### config.mk
export PLATFORM = asap7
export DESIGN_NAME = en_selector41_rr
export DESIGN_NICKNAME = d
export VERILOG_FILES = /design/src/rtl/en_selector41_rr.sv
export SDC_FILE = /design/constraint.sdc
export NUM_CORES = 1
export LEC_CHECK = 0
export BUFFER_PORTS_ARGS = -buffer_cell BUFx2_ASAP7_75t_R
export CAP_MARGIN = 25
export CORE_ASPECT_RATIO = 1.25
export CORE_MARGIN = 1
export CORE_UTILIZATION = 47
export CORNER = WC
export DETAILED_ROUTE_END_ITERATION = 10
export PLACE_DENSITY = 0.69
export SLEW_MARGIN = 20
export SYNTH_ARGS = -nofsm -noshare
export SYNTH_HDL_FRONTEND = slang
export SYNTH_SLANG_ARGS = --single-unit
### constraint.sdc
# times in ps, capacitances in fF
create_clock -name iClk -period 462 [get_ports iClk]
set_clock_uncertainty 5 [all_clocks]
set_input_delay 46.2 -clock iClk [delete_from_list [all_inputs] [get_ports iClk]]
set_output_delay 46.2 -clock iClk [all_outputs]
set_load 2 [all_outputs]
### src/rtl/en_selector41_rr.sv
`default_nettype none
// +--------------------------------------------------------------------------+
// | en_selector41_rr : registered 4-to-2 round-robin request encoder          |
// |   active-low requests in, {oS0,oS1} select + active-low valid out,        |
// |   grant held until iAck, optional grant timeout.                          |
// | Revision: 1.0                                                             |
// +--------------------------------------------------------------------------+
module en_selector41_rr #(
  parameter int TIMEOUT = 0
) (
  input  logic iClk,
  input  logic iRst_n,
  input  logic iZ0,
  input  logic iZ1,
  input  logic iZ2,
  input  logic iZ3,
  input  logic iAck,
  output logic oS0,
  output logic oS1,
  output logic oC,
  output logic oOvf,
  output logic oTo
);

  typedef enum logic [0:0] {
    IDLE  = 1'b0,
    GRANT = 1'b1
  } state_t;

  localparam bit         TO_EN   = (TIMEOUT != 0);
  localparam logic [7:0] TO_LAST = (TIMEOUT == 0) ? 8'd0 : 8'(TIMEOUT - 1);

  state_t     state_q, state_d;
  logic [3:0] pend_q, pend_d;
  logic [3:0] prev_q, prev_d;
  logic [1:0] last_q, last_d;
  logic [1:0] sel_q, sel_d;
  logic       c_q, c_d;
  logic       ovf_q, ovf_d;
  logic       to_q, to_d;
  logic [7:0] cnt_q, cnt_d;

  logic [3:0] z;
  logic [3:0] req_edge;
  logic [3:0] clr;
  logic [1:0] pick;
  logic [1:0] cand;
  logic       found;

  assign z        = {iZ3, iZ2, iZ1, iZ0};
  assign req_edge = prev_q & ~z;

  // Search order last+1, last+2, last+3, last (2-bit wrap gives the mod 4).
  always_comb begin
    pick  = last_q;
    cand  = last_q;
    found = 1'b0;
    for (int i = 1; i <= 4; i++) begin
      cand = last_q + 2'(i);
      if (!found && pend_q[cand]) begin
        pick  = cand;
        found = 1'b1;
      end
    end
  end

  always_comb begin
    state_d = state_q;
    sel_d   = sel_q;
    c_d     = c_q;
    last_d  = last_q;
    cnt_d   = cnt_q;
    to_d    = 1'b0;
    clr     = 4'b0000;
    case (state_q)
      IDLE: begin
        if (|pend_q) begin
          sel_d   = pick;
          c_d     = 1'b0;
          cnt_d   = 8'd0;
          state_d = GRANT;
        end
      end
      GRANT: begin
        if (iAck) begin
          clr[sel_q] = 1'b1;
          last_d     = sel_q;
          c_d        = 1'b1;
          state_d    = IDLE;
        end else if (TO_EN && (cnt_q == TO_LAST)) begin
          // Withdrawn grant keeps its pending bit, so it competes again.
          c_d     = 1'b1;
          to_d    = 1'b1;
          state_d = IDLE;
        end else begin
          cnt_d = cnt_q + 8'd1;
        end
      end
      default: state_d = IDLE;
    endcase
    // A new edge beats a same-cycle clear of the same index.
    pend_d = (pend_q & ~clr) | req_edge;
    ovf_d  = |(req_edge & pend_q & ~clr);
    prev_d = z;
  end

  always_ff @(posedge iClk or negedge iRst_n) begin
    if (!iRst_n) begin
      state_q <= IDLE;
      pend_q  <= 4'b0000;
      prev_q  <= 4'b1111;
      last_q  <= 2'd3;
      sel_q   <= 2'd0;
      c_q     <= 1'b1;
      ovf_q   <= 1'b0;
      to_q    <= 1'b0;
      cnt_q   <= 8'd0;
    end else begin
      state_q <= state_d;
      pend_q  <= pend_d;
      prev_q  <= prev_d;
      last_q  <= last_d;
      sel_q   <= sel_d;
      c_q     <= c_d;
      ovf_q   <= ovf_d;
      to_q    <= to_d;
      cnt_q   <= cnt_d;
    end
  end

  assign oS0  = sel_q[1];
  assign oS1  = sel_q[0];
  assign oC   = c_q;
  assign oOvf = ovf_q;
  assign oTo  = to_q;

endmodule
`default_nettype wire

==> flow_summary.rst <==
.. list-table::
   :header-rows: 1

   * - Metric
     - Value
   * - Starting utilization of the core area
     - around half
   * - Share of power burned in registers
     - between 40% and 50%
   * - RePlAce Congestion
     - 0.481
   * - Routed wirelength normalized by instance count
     - approximately 1.3 um
   * - Result of the run
     - complete, no violations
   * - Count of port buffers added during placement
     - 10
   * - Ant diodes
     - 0
   * - Number of filler cells placed in the layout
     - roughly 120
   * - Synth warn
     - 1
   * - Number of different library cells in the post-synthesis netlist
     - 22
   * - Number of synthesized register bits
     - 15
   * - Arrival time at the worst endpoint
     - roughly 300 ps
   * - Buffer depth of the longest clock path
     - 2
   * - Transition time at the pin with the least slew margin
     - around 120 ps
   * - MaxCap Viol Count
     - 0
   * - CTS Buf Count
     - 3
   * - First-pass GRT wire length
     - 294 um
   * - Crit path cell chain
     - INVx1 -> BUFx2
   * - Worst path top cell family by delay
     - flip-flops
   * - Sw frac
     - between 30% and 40%
   * - Total standard cell area after synthesis
     - 10.4 um^2
   * - Cell chosen for the clock root
     - BUFx2_ASAP7_75t_R
   * - Die outline height
     - 7.27 um
   * - Number of antenna-violating nets in the routed design
     - 0
   * - Path class of the lowest-slack min-delay path
     - in2reg
   * - Overall Power
     - approximately 130 uW
   * - Largest net degree at the start of global routing
     - 16
   * - Fraction of layout cells with a size suffix above 1
     - between 20% and 30%
   * - Worst voltage drop across the vdd grid
     - between 2000 and 3000 uV
   * - Clock share of power
     - approximately an eighth
   * - Deepest level of the CTS H-tree
     - 1
   * - Number of DRC markers after the initial detailed-route iteration
     - 0
   * - Overall routing resource usage
     - between 5 and 6%
   * - TritonCTS clock tree
     - built
   * - Final critical delay including setup and external delays
     - approximately 350 ps
   * - Die Width
     - roughly 6.2 um
   * - Placement Rows
     - 19
   * - Ratio of final minimum period to clock period
     - approximately 76%
   * - Power Internal
     - 80.5 uW
   * - Setup violation total in the final timing report
     - 0
   * - Area of the core
     - approximately 21 um^2
   * - Setup repair after global routing missed its margin
     - no
   * - Maximum fanout encountered on the critical timing path
     - 6
   * - Category of the critical setup timing path
     - reg2out
   * - Top achievable clock speed
     - roughly 2.8 GHz
   * - Number of top-level pins
     - 12
   * - Commonest cells after routing, fill and taps aside
     - BUFx2_ASAP7_75t_R (23), DFFASRHQNx1_ASAP7_75t_R (15), TIEHIx1_ASAP7_75t_R (15), INVx1_ASAP7_75t_R (8)
   * - Power density of the placed cells
     - ~9600 nW/um^2
   * - Dpl cell area
     - 12.6 um^2
   * - TritonCTS Sinks
     - 15
   * - Worst endpoint required time
     - between 400 and 500 ps
   * - Total non-filler cell area in the finished layout
     - 13.5 um^2
   * - Critical path capture point type
     - output pin
   * - Remaining global-route overflow
     - 0
   * - Die Area
     - between 40 and 50 um^2
   * - CP peak stage delay
     - approximately 130 ps
   * - Synth-to-layout area growth
     - 29.8%
   * - Clk slew on worst S/H paths
     - 40 ps
   * - Mapped Cells
     - 67
   * - Post-CTS setup repair buffer count
     - 0
   * - Fraction of the yosys area taken by sequential cells
     - a little over half
   * - Comb power frac
     - between 40% and 50%
   * - Switching power
     - roughly 50 uW
   * - Dpl hpwl
     - 132 um
   * - Summed negative setup slack over all endpoints
     - 0 ps
   * - Total wire length after detailed routing
     - about 180 um
   * - Lkg Pwr
     - roughly 100 nW
   * - Critical-path top delay cell
     - DFFASRHQNx1_ASAP7_75t_R
   * - DRT Pass-1 Iters
     - 1
   * - Mapped Avg Cell Area
     - about 0.16 um^2
   * - Vias in the first global route
     - around 700
   * - Max-slew violation count
     - 0
   * - Detailed-route via count
     - 763
   * - Fin nets
     - about 110
   * - Utilization after layout
     - about 63%
   * - Hold Fails Final Rpt
     - 0
   * - Skew-Pair Late Insertion Delay
     - about 63 ps
   * - Leading cell type in the layout, fill and taps excluded
     - BUFx2_ASAP7_75t_R
   * - Normalized max-slew margin
     - between 60% and 70%
   * - Residual DRC count
     - 0
   * - Worst path buffer plus inverter count
     - 2
   * - Average vias per placed instance
     - ~5.5
   * - Kind of start point of the critical path
     - flop
## sequential cells by signal, indices dropped and copies added (netlist names)
name,flops
pend_q,4
prev_q,4
last_q,2
sel_q,2
oC,1
oOvf,1
state_q,1
## per-stage QoR
step	cells	hold slack [ps]	setup WS (ps)
finish	139	4.55	110
global route	139	0.947	102
CTS	136	0.988	113
detailed placement	126	51.7	154
global placement	126	51.4	160
floorplan	81	-1.64	154
## worst paths after layout
check | from | endpoint | slack (ps) | depth (start not counted)
max in group asynchronous | iRst_n | last_q[1] | 376 | 2
worst max-delay path | sel_q[0] | oS1 | 110 | 2
worst min register to register | prev_q[0] | pend_q[0] | 77 | 1
worst min-delay path | iZ0 | prev_q[0] | 5 | 2
worst max register to register | state_q | oOvf | 147 | 4
min in group asynchronous | iRst_n | pend_q[2] | 5 | 2
## final cells by class
cell class	count	area [um^2]	area share, %
clock buffers	4	0.292	2.16
inverters	10	0.467	3.45
multi-input cells	37	3.89	28.8
flip-flops and latches	15	5.69	42.0
well taps	38	1.11	8.19
tie cells	16	0.700	5.17
repair buffers	19	1.39	10.2
## timing repair
| action | 4_1_cts | 5_1_grt |
|---|---|---|
| hold buffers | 6 | 3 |
| gates resized for setup | 0 | 0 |
| hold endpoints to repair | 23 | 3 |
## power groups by stage
stage,Clock (mW),Sequential (mW),Combinational [mW]
final,0.0162,0.0597,0.0540
after detailed placement,0,0.0605,0.0527
after floorplan,0,0.0570,0.0481
after global placement,0,0.0604,0.0521
after CTS,0.0164,0.0595,0.0537
after global routing,0.0173,0.0605,0.0571
## layer usage
layer | vias to the layer above | wire (um) | global-route usage (%)
M7 | - | 0 | 0
M6 | 0 | 0 | 0
M5 | 0 | 15 | 4.03
M4 | 15 | 14 | 2.49
M3 | 37 | 90 | 10.3
M2 | 430 | 58 | 11.3
M1 | 281 | - | -
## synth_stat cells
master | n | area share (%)
AND3x1_ASAP7_75t_R | 3 | 2.5
AND4x1_ASAP7_75t_R | 2 | 2.0
AO21x1_ASAP7_75t_R | 4 | 3.4
AO221x1_ASAP7_75t_R | 2 | 2.8
AO22x1_ASAP7_75t_R | 3 | 3.8
AOI21x1_ASAP7_75t_R | 3 | 3.4
AOI22x1_ASAP7_75t_R | 1 | 1.4
BUFx2_ASAP7_75t_R | 2 | 1.4
BUFx6f_ASAP7_75t_R | 1 | 1.4
DFFASRHQNx1_ASAP7_75t_R | 15 | 55
INVx1_ASAP7_75t_R | 8 | 3.4
INVx2_ASAP7_75t_R | 2 | 1.1
NAND2x1_ASAP7_75t_R | 3 | 2.5
NOR2x1_ASAP7_75t_R | 2 | 1.7
OA21x2_ASAP7_75t_R | 4 | 3.9
OAI21x1_ASAP7_75t_R | 3 | 3.4
OAI22x1_ASAP7_75t_R | 1 | 1.4
OR2x2_ASAP7_75t_R | 1 | 0.84
OR3x1_ASAP7_75t_R | 3 | 2.5
OR4x1_ASAP7_75t_R | 2 | 2.0
TIEHIx1_ASAP7_75t_R | 1 | 0.42
TIELOx1_ASAP7_75t_R | 1 | 0.42
## cell families after synthesis
kind of cell / Yosys count / share of synthesized area, %
compound gates: 21 / 23.4
buf+inv: 13 / 7.27
flops: 15 / 54.5
other cells: 2 / 0.839
simple gates: 16 / 14.0
No activity file was read; power rests on OpenSTA's default activity.
